**config.mk**
```make
export PLATFORM = ihp-sg13g2
export DESIGN_NAME = slot_alloc_12
export DESIGN_NICKNAME = d
export VERILOG_FILES = /design/src/rtl/slot_alloc_12.sv
export SDC_FILE = /design/constraint.sdc
export NUM_CORES = 1
export LEC_CHECK = 0
export BUFFER_PORTS_ARGS = -buffer_cell sg13g2_buf_2
export CORE_ASPECT_RATIO = 1.1
export CORE_MARGIN = 20
export CORE_UTILIZATION = 36
export CTS_BUF_LIST = sg13g2_buf_2 sg13g2_buf_4 sg13g2_buf_8
export DETAILED_ROUTE_END_ITERATION = 10
export PLACE_DENSITY = 0.59
export SKIP_LAST_GASP = 1
export SYNTH_ARGS = -nofsm -noshare
export SYNTH_HDL_FRONTEND = slang
export SYNTH_SLANG_ARGS = --single-unit
```
**constraint.sdc**
```tcl
create_clock -name clk -period 4.3 [get_ports clk]
set_input_delay 0.86 -clock clk [delete_from_list [all_inputs] [get_ports clk]]
set_output_delay 0.86 -clock clk [all_outputs]
set_load 0.02 [all_outputs]
```
**src/rtl/slot_alloc_12.sv**
```systemverilog
// Occupancy tracker for a 12-entry queue: grants the lowest free slot per cycle,
// releases any set of slots via a multi-hot mask, and keeps registered status.
module slot_alloc_12 #(
    parameter logic [11:0] INIT_BUSY = 12'h000
) (
    input  logic        clk,
    input  logic        rst_n,
    input  logic        flush,
    input  logic        alloc_valid,
    output logic        alloc_ready,
    output logic [3:0]  alloc_idx,
    input  logic [11:0] free_mask,
    output logic [11:0] busy,
    output logic [3:0]  free_cnt,
    output logic        full,
    output logic        empty,
    output logic        err_double_free
);

    // Lowest-index priority encoder; returns 0 when nothing is requested.
    function automatic logic [3:0] enc_12(input logic [11:0] req);
        logic [3:0] idx;
        idx = 4'd0;
        for (int i = 11; i >= 0; i--) begin
            if (req[i]) begin
                idx = 4'(i);
            end else begin
                idx = idx;
            end
        end
        return idx;
    endfunction

    function automatic logic [3:0] popcount12(input logic [11:0] v);
        logic [3:0] cnt;
        cnt = 4'd0;
        for (int i = 0; i < 12; i++) begin
            cnt = cnt + {3'd0, v[i]};
        end
        return cnt;
    endfunction

    localparam logic [3:0] INIT_FREE = 4'd12 - popcount12(INIT_BUSY);

    logic [11:0] busy_r;
    logic [3:0]  free_cnt_r;
    logic        full_r;
    logic        empty_r;
    logic        err_r;

    logic [11:0] busy_next_s;
    logic        err_next_s;
    logic [11:0] grant_s;
    logic [3:0]  idx_s;
    logic        fire_s;

    assign idx_s       = enc_12(~busy_r);
    assign alloc_idx   = idx_s;
    assign alloc_ready = !full_r && !flush;
    assign fire_s      = alloc_valid && alloc_ready;

    // One-hot grant vector for the slot being allocated this cycle.
    always_comb begin
        grant_s = 12'h000;
        for (int i = 0; i < 12; i++) begin
            if (fire_s && (idx_s == 4'(i))) begin
                grant_s[i] = 1'b1;
            end else begin
                grant_s[i] = 1'b0;
            end
        end
    end

    // Next occupancy and sticky error; the grant comes from a free slot, so
    // clearing before setting never loses an allocation.
    always_comb begin
        busy_next_s = busy_r;
        err_next_s  = err_r;
        if (flush) begin
            busy_next_s = 12'h000;
            err_next_s  = err_r;
        end else begin
            busy_next_s = (busy_r & ~free_mask) | grant_s;
            err_next_s  = err_r | (|(free_mask & ~busy_r));
        end
    end

    // State and status registers, status derived from next-state busy.
    always_ff @(posedge clk) begin
        if (!rst_n) begin
            busy_r     <= INIT_BUSY;
            free_cnt_r <= INIT_FREE;
            full_r     <= (INIT_BUSY == 12'hFFF);
            empty_r    <= (INIT_BUSY == 12'h000);
            err_r      <= 1'b0;
        end else begin
            busy_r     <= busy_next_s;
            free_cnt_r <= 4'd12 - popcount12(busy_next_s);
            full_r     <= (busy_next_s == 12'hFFF);
            empty_r    <= (busy_next_s == 12'h000);
            err_r      <= err_next_s;
        end
    end

    assign busy            = busy_r;
    assign free_cnt        = free_cnt_r;
    assign full            = full_r;
    assign empty           = empty_r;
    assign err_double_free = err_r;

endmodule

```
==> results of run 1 <==
[Yosys cell counts (all sizes together)]
master | number | share of area
inv | 22 | 0.040
nand2 | 17 | 0.041
a221oi | 4 | 0.019
buf | 1 | 0.0030
a22oi | 9 | 0.032
or2 | 1 | 0.0030
a21oi | 20 | 0.060
and4 | 5 | 0.024
nand3b | 5 | 0.021
mux2 | 3 | 0.019
and3 | 3 | 0.013
and2 | 12 | 0.036
a21o | 4 | 0.017
nand4 | 5 | 0.018
dfrbpq | 19 | 0.31
or3 | 2 | 0.0091
nor2 | 30 | 0.072
o21ai | 20 | 0.060
xnor2 | 10 | 0.048
tiehi | 1 | 0.0024
nor4 | 4 | 0.018
nor3 | 9 | 0.030
nand3 | 6 | 0.018
nand2b | 14 | 0.042
nor2b | 6 | 0.018
xor2 | 5 | 0.024
[power groups by stage]
stage / combinational [mW] / clock, mW / sequential (mW)
after floorplan: 0.0115 / 0 / 0.242
after global placement: 0.0249 / 0 / 0.241
after detailed placement: 0.0247 / 0 / 0.241
after CTS: 0.0249 / 0.0892 / 0.238
after global routing: 0.0276 / 0.0957 / 0.238
final: 0.0249 / 0.0867 / 0.238
[logic make-up after synthesis]
kind of cell / after synthesis / synth area share
xor gates and xnor gates: 15 / 0.07243
buffers and inverters: 23 / 0.04346
AOI/OAI and AO/OA: 57 / 0.1894
muxes: 3 / 0.01871
DFF: 19 / 0.3096
and+or+nand+nor: 119 / 0.3640
other: 1 / 0.002414
[layout make-up]
cell class,instances,share of cell area
multi-input combinational,194,0.5399
sequential,19,0.2594
timing repair buffer,43,0.1067
tie,19,0.03842
inverter,22,0.03387
clock buffer,5,0.02022
clock inverter,1,0.001517
[flip-flops by register name, summed over array words and instances, names as in the netlist]
register and cells:
busy 12, free_cnt 4, full 1, err_double_free 1, empty 1
[worst max-delay path, stage by stage]
cell      delay, ns
buf_2          0.07
or2_1          0.13
inv_1          0.07
nand2_1        0.14
nor3_2         0.23
a22oi_1        0.13
a221oi_1       0.22
o21ai_1        0.15
xnor2_1        0.13
xnor2_1        0.15
mux2_1         0.23
o21ai_1        0.15
and4_1         0.19
o21ai_1        0.05
[metal layers]
layer,GRT usage,vias to the layer above,share of wire
Metal2,0.1623,814,0.55
Metal4,0,0,0.017
Metal1,-,954,-
Metal3,0.09248,28,0.43
Metal5,0,-,0
[metrics by stage]
stage | util | instance area, µm²
floorplan | - | 3137
global placement | 0.4454 | 3511
detailed placement | 0.4454 | 3511
CTS | 0.4553 | 3589
global route | 0.4553 | 3589
finish | 0.4553 | 3589
[path summary, 6_finish.rpt]
path	from	end	slack [ns]	depth (start not counted)
worst min register to register	err_double_free$_SDFFE_PN0N_	err_double_free$_SDFFE_PN0N_	0.35	2
worst max-delay path	flush	free_cnt[2]$_SDFF_PN1_	1.47	14
worst max register to register	busy[3]$_SDFF_PN0_	free_cnt[2]$_SDFF_PN1_	1.82	12
worst min-delay path	err_double_free$_SDFFE_PN0N_	err_double_free$_SDFFE_PN0N_	0.35	2
==> reports/qor.csv, run 1 <==
stage;metric;value;unit
status;status;completed;
sta;Slew Viols, Final;0;
global_routing;largest net degree at the start of global routing;9;
final_layout;share of layout cells above drive strength 1;0.1617;
clocking;CTS sink cnt;19;
clocking;CTS Buffer Depth;2;
power_and_ir_drop;Clk pwr share;0.248;
sta;measured slew at the worst slew-check pin;0.4237;ns
clocking;Hold-fix buffers, CTS;0;
clocking;Post-CTS Setup Inserts;0;
sta;setup violators final;0;
detailed_routing;drt initial violations;107;
global_routing;GRT Total Usage;0.06139;
detailed_routing;overall routed net length;7512;µm
power_and_ir_drop;Comb power frac;0.071;
sta;RSZ-0062 raised after global routing;false;
sta;period utilization;0.6581;
worst_setup_path;CP Data Arrival Time;2.90;ns
final_layout;most frequent cells in the layout;39 x buf_2, 30 x nor2_1, 22 x inv_1;
worst_setup_path;worst-path maximum fanout;7;
final_layout;Reg area;930.8;µm²
detailed_routing;DR WL Metal3;3226;µm
clocking;clock latency on the worst-skew pair;0.19;ns
worst_setup_path;crit end category;register;
sta;final hold vios;0;
power_and_ir_drop;power per cell area;97.42;nW/µm²
final_layout;Final Non-Filler Cells;303;
detailed_routing;Metal2 wire length;4153;µm
power_and_ir_drop;Int Power;0.2903;mW
global_routing;total grt overflow;0;
final_layout;Multi-input gate area;1938;µm²
detailed_routing;first drt pass iteration count;4;
floorplan;row cnt;24;
sta;max-fanout violation count;0;
power_and_ir_drop;leakage;274.4;nW
global_routing;first-pass GRT wire length;11750;µm
global_routing;initial antenna violation count;0;
placed_design;placed insts;297;
placed_design;number of port buffers;39;
floorplan;DIE AREA;17270;µm²
power_and_ir_drop;Total Power;0.3496;mW
final_layout;Layout area overhead;19.37;%
sta;Setup Skew;0.009484;ns
final_layout;Filler Cells Inserted;529;
min_path;worst hold path type;register to register;
floorplan;initial core utilization;0.3814;
yosys;syn_area_per_cell;12.69;µm²
yosys;Synth cell types;31;
final_layout;final layout net count;320;
sta;Final min period;2.830;ns
floorplan;chip width;127.1;µm
clocking;post-CTS sizing;0;
global_routing;vias in the first global route;1882;
clocking;CTS tree;done;
worst_setup_path;Data required, critical path;4.37;ns
worst_setup_path;Startpoint Class;input port;
sta;hold slack;0.3472;ns
final_layout;ant diodes;0;
yosys;warnings from Yosys;1;
sta;relative slew slack;0.8310;
power_and_ir_drop;switch share;0.1690;
sta;Peak Freq;353.4;MHz
power_and_ir_drop;Sw Pwr;0.05908;mW
yosys;synthesized area;3006;µm²
clocking;Root Driver;buf_4;
clocking;htree depth;2;
yosys;register area share after synthesis;0.3096;
floorplan;# IOs;40;
yosys;synthesized netlist cell count;237;
floorplan;# Taps;0;
placed_design;gpl congestion;0.4661;
run;max_cap viols;0;
power_and_ir_drop;Seq pwr share;0.681;
detailed_routing;DRC Markers;0;
floorplan;Core Box Area;7882;µm²
floorplan;Chip Height;135.8;µm
power_and_ir_drop;Worst VDD drop;796.1;µV
detailed_routing;DR WL/cell;24.79;µm
placed_design;dpl ws;1.275;ns
worst_setup_path;Setup CP Type;input port to register;
clocking;clock-pin slew on the worst setup and hold paths;0.04;ns
detailed_routing;Vias/cell;5.927;
yosys;Yosys reg bits;19;
placed_design;DP HPWL;6232;µm
detailed_routing;Routed Antenna Nets;0;
sta;setup TNS;0;ns
detailed_routing;Routed Metal4 length;131;µm
clocking;clock buffer count from CTS;5;
final_layout;most common cell after layout, fill and taps aside;buf_2;
detailed_routing;routed vias;1796;
sta;setup ws final;1.470;ns
Note: power is estimated with default switching activity, not from simulation.
==> inputs of run 2 (changes only) <==
- ABC_AREA: unset -> 1
- PLACE_DENSITY: 0.59 -> 0.6
- clock period: 4.3 -> 2.9 ns (I/O delays scaled with it)
==> reports/qor.csv, run 2 <==
stage;metric;value;unit;change
detailed_routing;Routed Metal4 length;192;µm;+47%
yosys;synthesized area;2703;µm²;-10%
detailed_routing;first drt pass iteration count;4;;unchanged
final_layout;most frequent cells in the layout;47 x nand2_1, 39 x buf_2, 26 x inv_1;;
clocking;Post-CTS Setup Inserts;0;;unchanged
run;max_cap viols;0;;unchanged
min_path;worst hold path type;register to register;;
detailed_routing;DR WL/cell;21.10;µm;-15%
floorplan;initial core utilization;0.3788;;-0.002600
yosys;warnings from Yosys;1;;unchanged
sta;final hold vios;0;;unchanged
detailed_routing;DR WL Metal3;2501;µm;-22%
sta;setup TNS;0;ns;unchanged
sta;RSZ-0062 raised after global routing;false;;
floorplan;chip width;122.6;µm;-3.5%
global_routing;vias in the first global route;1530;;-19%
power_and_ir_drop;power per cell area;157.0;nW/µm²;+61%
final_layout;final layout net count;304;;-5.0%
global_routing;first-pass GRT wire length;9424;µm;-20%
global_routing;largest net degree at the start of global routing;9;;unchanged
worst_setup_path;CP max-delay cell;o21ai_1;;
clocking;clock latency on the worst-skew pair;0.19;ns;about the same
yosys;synthesized netlist cell count;224;;-5.5%
detailed_routing;Vias/cell;5.422;;-8.5%
sta;Peak Freq;425.3;MHz;
floorplan;# IOs;40;;unchanged
yosys;most numerous cell in the Yosys netlist;nand2_1;;
placed_design;gpl congestion;0.5259;;+13%
yosys;commonest cells in the netlist;47 x nand2_1, 25 x inv_1, 21 x nand3_1, 21 x nor2_1;;
final_layout;Multi-input gate area;1586;µm²;-18%
yosys;ys flop type;dfrbpq_1;;
sta;max-fanout violation count;0;;unchanged
clocking;CTS Buffer Depth;2;;unchanged
global_routing;initial antenna violation count;0;;unchanged
sta;Final min period;2.351;ns;
worst_setup_path;worst-path maximum fanout;7;;unchanged
floorplan;# Taps;0;;unchanged
sta;Setup Skew;0.009988;ns;+0.0005040 ns
worst_setup_path;R2R setup slack;0.61;ns;-1.21 ns
yosys;syn_area_per_cell;12.07;µm²;-4.9%
worst_setup_path;Data required, critical path;2.97;ns;-1.40 ns
power_and_ir_drop;Worst VDD drop;587.8;µV;-26%
power_and_ir_drop;Seq pwr share;0.688;;+0.007
power_and_ir_drop;Int Power;0.4291;mW;+48%
power_and_ir_drop;Clk pwr share;0.245;;-0.003
sta;period utilization;0.8108;;
final_layout;Reg area;930.8;µm²;unchanged
worst_setup_path;number of buffers and inverters on the critical path;1;;-1
power_and_ir_drop;leakage;248.9;nW;-9.3%
yosys;share of the synthesized area in the top cell type;0.3443;;+0.03468
sta;measured slew at the worst slew-check pin;0.2648;ns;-0.1589 ns
worst_setup_path;crit end category;register;;
clocking;clock buffer count from CTS;5;;unchanged
power_and_ir_drop;Total Power;0.5128;mW;+47%
detailed_routing;overall routed net length;6055;µm;-19%
sta;relative slew slack;0.8944;;+0.06337
detailed_routing;routed vias;1556;;-13%
sta;Slew Viols, Final;0;;unchanged
clocking;htree depth;2;;unchanged
worst_setup_path;Worst path top cell family by delay;simple AND/OR/NAND/NOR gates;;
power_and_ir_drop;Sw Pwr;0.08351;mW;+41%
final_layout;most common cell after layout, fill and taps aside;nand2_1;;
power_and_ir_drop;Comb power frac;0.067;;-0.004
final_layout;share of layout cells above drive strength 1;0.2578;;+0.09612
detailed_routing;Metal2 wire length;3362;µm;-19%
detailed_routing;drt initial violations;82;;-23%
clocking;post-CTS sizing;0;;unchanged
clocking;Hold-fix buffers, CTS;0;;unchanged
clocking;CTS sink cnt;19;;unchanged
sta;hold slack;0.2884;ns;-0.05875 ns
final_layout;post-route design area;3266;µm²;-9.0%
floorplan;row cnt;23;;-4.2%
yosys;Yosys reg bits;19;;unchanged
clocking;Root Driver;buf_4;;
yosys;top post-synthesis cells by area;dfrbpq_1 34%, nand2_1 13%, nand2_2 7.7%, nand3_1 7.0%, nor2_1 5.6%;;
placed_design;placed cell area;3188;µm²;-9.2%
final_layout;final design utilization;0.4577;;+0.002325
global_routing;total grt overflow;0;;unchanged
floorplan;Chip Height;130.9;µm;-3.6%
worst_setup_path;Startpoint Class;input port;;
worst_setup_path;CP Cell Sequence;buf_2, nor2_1, nand2_1, nor2_1, nand4_1, nand2_1, nand2_1, nor2b_1, o21ai_1, xnor2_1, nand3_1, nand3_1, a21oi_2, xnor2_1, nand2_2, nand2_2, nand2_2;;
clocking;CTS tree;done;;
placed_design;number of port buffers;39;;unchanged
clocking;clock-pin slew on the worst setup and hold paths;0.04;ns;about the same
placed_design;DP HPWL;5171;µm;-17%
final_layout;Layout area overhead;20.81;%;
yosys;leading area contributor after synthesis;dfrbpq_1;;
detailed_routing;DRC Markers;0;;unchanged
final_layout;ant diodes;0;;unchanged
worst_setup_path;CP Data Arrival Time;2.43;ns;-0.47 ns
floorplan;Core Box Area;7136;µm²;-9.5%
global_routing;GRT Total Usage;0.05243;;-0.008954
worst_setup_path;Crit path largest cell delay;0.17;ns;-0.06 ns
final_layout;max FFs per register;12;;unchanged
worst_setup_path;Setup CP Type;input port to register;;
floorplan;DIE AREA;16050;µm²;-7.1%
sta;setup violators final;0;;unchanged
detailed_routing;Routed Antenna Nets;0;;unchanged
yosys;register area share after synthesis;0.3443;;+0.03468
final_layout;Filler Cells Inserted;474;;-10%
status;status;completed;;
power_and_ir_drop;switch share;0.1629;;-0.006107
yosys;Synth cell types;23;;-26%
run 2: changes by cell type in the layout (fill, tap and decap cells not counted), moves of 5 or more:
cell      before  now
and4_1         5    0
xnor2_1       10    4
a21oi_1       20    6
nor2_1        30   21
a22oi_1        9    4
o21ai_1       20    8
nand2_2        0   19
nand2b_1      14    9
nand3_1        6   21
nand3b_1       5    0
nand2_1       17   47
and2_1        12    0
a21oi_2        0    5
run 2: layout make-up:
| class | count | share of cell area |
|---|---|---|
| clock buffer | 5 | 0.02222 |
| multi-input combinational | 173 | 0.4856 |
| inverter | 29 | 0.05056 |
| sequential | 19 | 0.2850 |
| clock inverter | 1 | 0.001667 |
| timing repair buffer | 41 | 0.1128 |
| tie | 19 | 0.04222 |
run 2: worst min-delay path, delay by kind of cell (launching register included):
kind | cells | cell delay [ns]
AO/OA/AOI/OAI | 1 | 0.04
flip-flops | 1 | 0.18
AND/OR/NAND/NOR | 1 | 0.03
run 2: path summary, 6_finish.rpt:
| path | start | to | depth (start not counted) |
|---|---|---|---|
| worst max-delay path | flush | free_cnt[3]$_SDFF_PN1_ | 17 |
| worst min register to register | err_double_free$_SDFFE_PN0N_ | err_double_free$_SDFFE_PN0N_ | 2 |
| worst max register to register | busy[0]$_SDFF_PN0_ | free_cnt[3]$_SDFF_PN1_ | 17 |
| worst min-delay path | err_double_free$_SDFFE_PN0N_ | err_double_free$_SDFFE_PN0N_ | 2 |
run 2: cell families (layout without fill, tap and decap cells):
| group | Yosys count | after routing | share of synthesized area |
|---|---|---|---|
| simple gates | 141 | 141 | 0.4483 |
| buf+inv | 31 | 76 | 0.06645 |
| compound gates | 25 | 25 | 0.1006 |
| flops | 19 | 19 | 0.3443 |
| xor+xnor | 7 | 7 | 0.03759 |
| other cells | 1 | 19 | 0.002685 |
run 2: power by group through the flow:
stage               registers, mW  logic (mW)  clock network [mW]
detailed placement          0.357      0.0342                   0
CTS                         0.353      0.0343               0.130
global placement            0.357      0.0341                   0
finish                      0.353      0.0342               0.126
floorplan                   0.359      0.0158                   0
global route                0.353      0.0383               0.140
run 2: metal layers:
| layer | up-vias | share of wire | global-route usage |
|---|---|---|---|
| Metal3 | 40 | 0.41 | 0.07496 |
| Metal2 | 669 | 0.56 | 0.1441 |
| Metal4 | 0 | 0.032 | 0 |
| Metal5 | - | 0 | 0 |
| Metal1 | 847 | - | - |
run 2: metrics by stage:
| step | setup slack [ns] | cells |
|---|---|---|
| final | 0.5487 | 287 |
| after global routing | 0.3162 | 287 |
| after CTS | 0.5684 | 287 |
| after detailed placement | 0.3770 | 281 |
| after global placement | 0.3654 | 281 |
| after floorplan | 0.5472 | 242 |
==> inputs of run 3 (changes only) <==
- PLACE_DENSITY: 0.6 -> 0.62
- clock period: 2.9 -> 2.1 ns (I/O delays scaled with it)
==> reports/qor.csv, run 3 (same netlist as run 2, synthesis figures left out) <==
stage;metric;value;unit;change
clocking;clock buffer count from CTS;5;;unchanged
placed_design;number of port buffers;39;;unchanged
floorplan;Core Box Area;7136;µm²;unchanged
status;status;finished, violations left;;
detailed_routing;routed vias;1955;;+26%
final_layout;ant diodes;0;;unchanged
floorplan;chip width;122.6;µm;unchanged
worst_setup_path;Crit path largest cell delay;0.19;ns;+0.02 ns
sta;Peak Freq;447.3;MHz;
sta;measured slew at the worst slew-check pin;0.2278;ns;-0.03696 ns
sta;setup TNS;-0.4599;ns;-0.4599 ns
final_layout;final layout net count;413;;+36%
final_layout;most frequent cells in the layout;103 x buf_1, 45 x buf_2, 39 x nand2_2;;
final_layout;most common cell after layout, fill and taps aside;buf_1;;
sta;RSZ-0062 raised after global routing;true;;
clocking;CTS sink cnt;19;;unchanged
final_layout;post-route design area;4202;µm²;+29%
sta;setup violators final;5;;+5
run;max_cap viols;0;;unchanged
clocking;clock-pin slew on the worst setup and hold paths;0.04;ns;about the same
worst_setup_path;CP max-delay cell;dfrbpq_2;;
clocking;clock latency on the worst-skew pair;0.19;ns;about the same
floorplan;DIE AREA;16050;µm²;unchanged
final_layout;Reg area;936.2;µm²;+0.58%
sta;relative slew slack;0.9091;;+0.01474
sta;final hold vios;0;;unchanged
floorplan;row cnt;23;;unchanged
sta;period utilization;1.065;;
sta;hold slack;0.2982;ns;+0.009753 ns
worst_setup_path;crit end category;register;;
clocking;CTS Buffer Depth;2;;unchanged
floorplan;initial core utilization;0.3788;;unchanged
power_and_ir_drop;Worst VDD drop;1781;µV;+200%
detailed_routing;Routed Metal4 length;345;µm;+80%
final_layout;Filler Cells Inserted;444;;-6.3%
detailed_routing;DR WL/cell;17.85;µm;-15%
sta;Final min period;2.236;ns;
worst_setup_path;Top cell by count, worst path;nand3_1;;
power_and_ir_drop;leakage;198.1;nW;-20%
global_routing;first-pass GRT wire length;10840;µm;+15%
detailed_routing;DR WL Metal3;2727;µm;+9.0%
placed_design;gpl congestion;0.5456;;+3.7%
global_routing;initial antenna violation count;0;;unchanged
floorplan;Chip Height;130.9;µm;unchanged
worst_setup_path;Data required, critical path;2.17;ns;-0.80 ns
clocking;Hold-fix buffers, CTS;0;;unchanged
worst_setup_path;worst-path maximum fanout;4;;-3
detailed_routing;Routed Antenna Nets;0;;unchanged
detailed_routing;uppermost layer routed;Metal4;;
power_and_ir_drop;power per cell area;169.0;nW/µm²;+7.6%
worst_setup_path;Setup CP Type;register to register;;
worst_setup_path;Startpoint Class;register;;
sta;Setup Skew;0.005456;ns;-0.004532 ns
clocking;CTS tree;done;;
final_layout;max FFs per register;12;;unchanged
sta;Slew Viols, Final;0;;unchanged
min_path;worst hold path type;register to register;;
sta;max-fanout violation count;0;;unchanged
detailed_routing;Metal2 wire length;3994;µm;+19%
clocking;Root Driver;buf_4;;
placed_design;DP HPWL;5650;µm;+9.3%
floorplan;# IOs;40;;unchanged
detailed_routing;Vias/cell;4.937;;-8.9%
detailed_routing;DRC Markers;0;;unchanged
worst_setup_path;CP Data Arrival Time;2.31;ns;-0.12 ns
clocking;htree depth;2;;unchanged
placed_design;placed insts;350;;+25%
detailed_routing;overall routed net length;7067;µm;+17%
global_routing;total grt overflow;0;;unchanged
detailed_routing;drt initial violations;77;;-6.1%
floorplan;# Taps;0;;unchanged
worst_setup_path;CP Cell Sequence;buf_1, nand2_2, nand2b_1, nand3_1, nand3_1, a21oi_2, inv_4, buf_1, nand4_1, nand2_1, buf_1, nand3_1, nand2_1, nand2_2, nand2_2, nand3_1, buf_2, nand3_1, nand3_1, nand3_1, nand3_1, nand2_2, nand2_2, nand2_2;;
final_layout;Multi-input gate area;1678;µm²;+5.8%
placed_design;placed cell area;3694;µm²;+16%
status;failing checks;setup timing;;
sta;setup ws final;-0.1356;ns;-0.6843 ns
global_routing;GRT Total Usage;0.05931;;+0.006875
detailed_routing;first drt pass iteration count;4;;unchanged
global_routing;vias in the first global route;1841;;+20%
global_routing;largest net degree at the start of global routing;9;;unchanged
final_layout;Layout area overhead;55.44;%;
final_layout;Final Non-Filler Cells;396;;+38%
final_layout;share of layout cells above drive strength 1;0.2854;;+0.02751
==> run 3: cell type report <==
type,instances,share of cell area
tie cells,19,0.03282
clock buffers,5,0.01727
inverters,29,0.04231
flip-flops and latches,19,0.2228
clock inverters,1,0.001295
multi-input cells,173,0.3994
repair buffers,150,0.2841
==> run 3: routing by layer <==
layer / global-route usage / vias to the layer above
Metal1: - / 1067
Metal2: 0.1654 / 834
Metal3: 0.08297 / 54
Metal4: 0 / 0
Metal5: 0 / -
==> run 3: power breakdown <==
| group | internal (mW) | switching [mW] | total, mW |
|---|---|---|---|
| clock | 0.0889 | 0.0812 | 0.170 |
| combinational | 0.0209 | 0.0317 | 0.0526 |
| sequential | 0.486 | 0.000962 | 0.487 |
| total | 0.596 | 0.114 | 0.710 |
==> run 3: what timing repair did <==
item,4_1_cts,5_1_grt
gates resized for setup,15,24
pin swaps,21,30
setup buffers,35,14
endpoints found under the setup margin,3,6
==> run 3: metrics by stage <==
| step | total power [mW] | util | worst slack (ns) |
|---|---|---|---|
| CTS | 0.7142 | 0.5711 | -0.1003 |
| detailed placement | 0.5439 | 0.5177 | -0.1347 |
| finish | 0.7102 | 0.5889 | -0.1356 |
| global placement | 0.5438 | 0.5177 | -0.1001 |
| floorplan | 0.5175 | - | 0.006862 |
| global route | 0.7368 | 0.5889 | -0.3190 |
==> run 3: critical path: cells and delay by family (launching register included) <==
| family | cells | cell delay, ns |
|---|---|---|
| buffers and inverters | 5 | 0.39 |
| AND/OR/NAND/NOR | 18 | 1.46 |
| flip-flops | 1 | 0.19 |
| AO/OA/AOI/OAI | 1 | 0.09 |
==> run 3: path summary, 6_finish.rpt <==
kind                                                    from                           end  slack (ns)  depth (start not counted)
worst min-delay path            err_double_free$_SDFFE_PN0N_  err_double_free$_SDFFE_PN0N_        0.30                          2
worst max register to register           busy[11]$_SDFF_PN0_        free_cnt[3]$_SDFF_PN1_       -0.14                         24
worst min register to register  err_double_free$_SDFFE_PN0N_  err_double_free$_SDFFE_PN0N_        0.30                          2
worst max-delay path                     busy[11]$_SDFF_PN0_        free_cnt[3]$_SDFF_PN1_       -0.14                         24
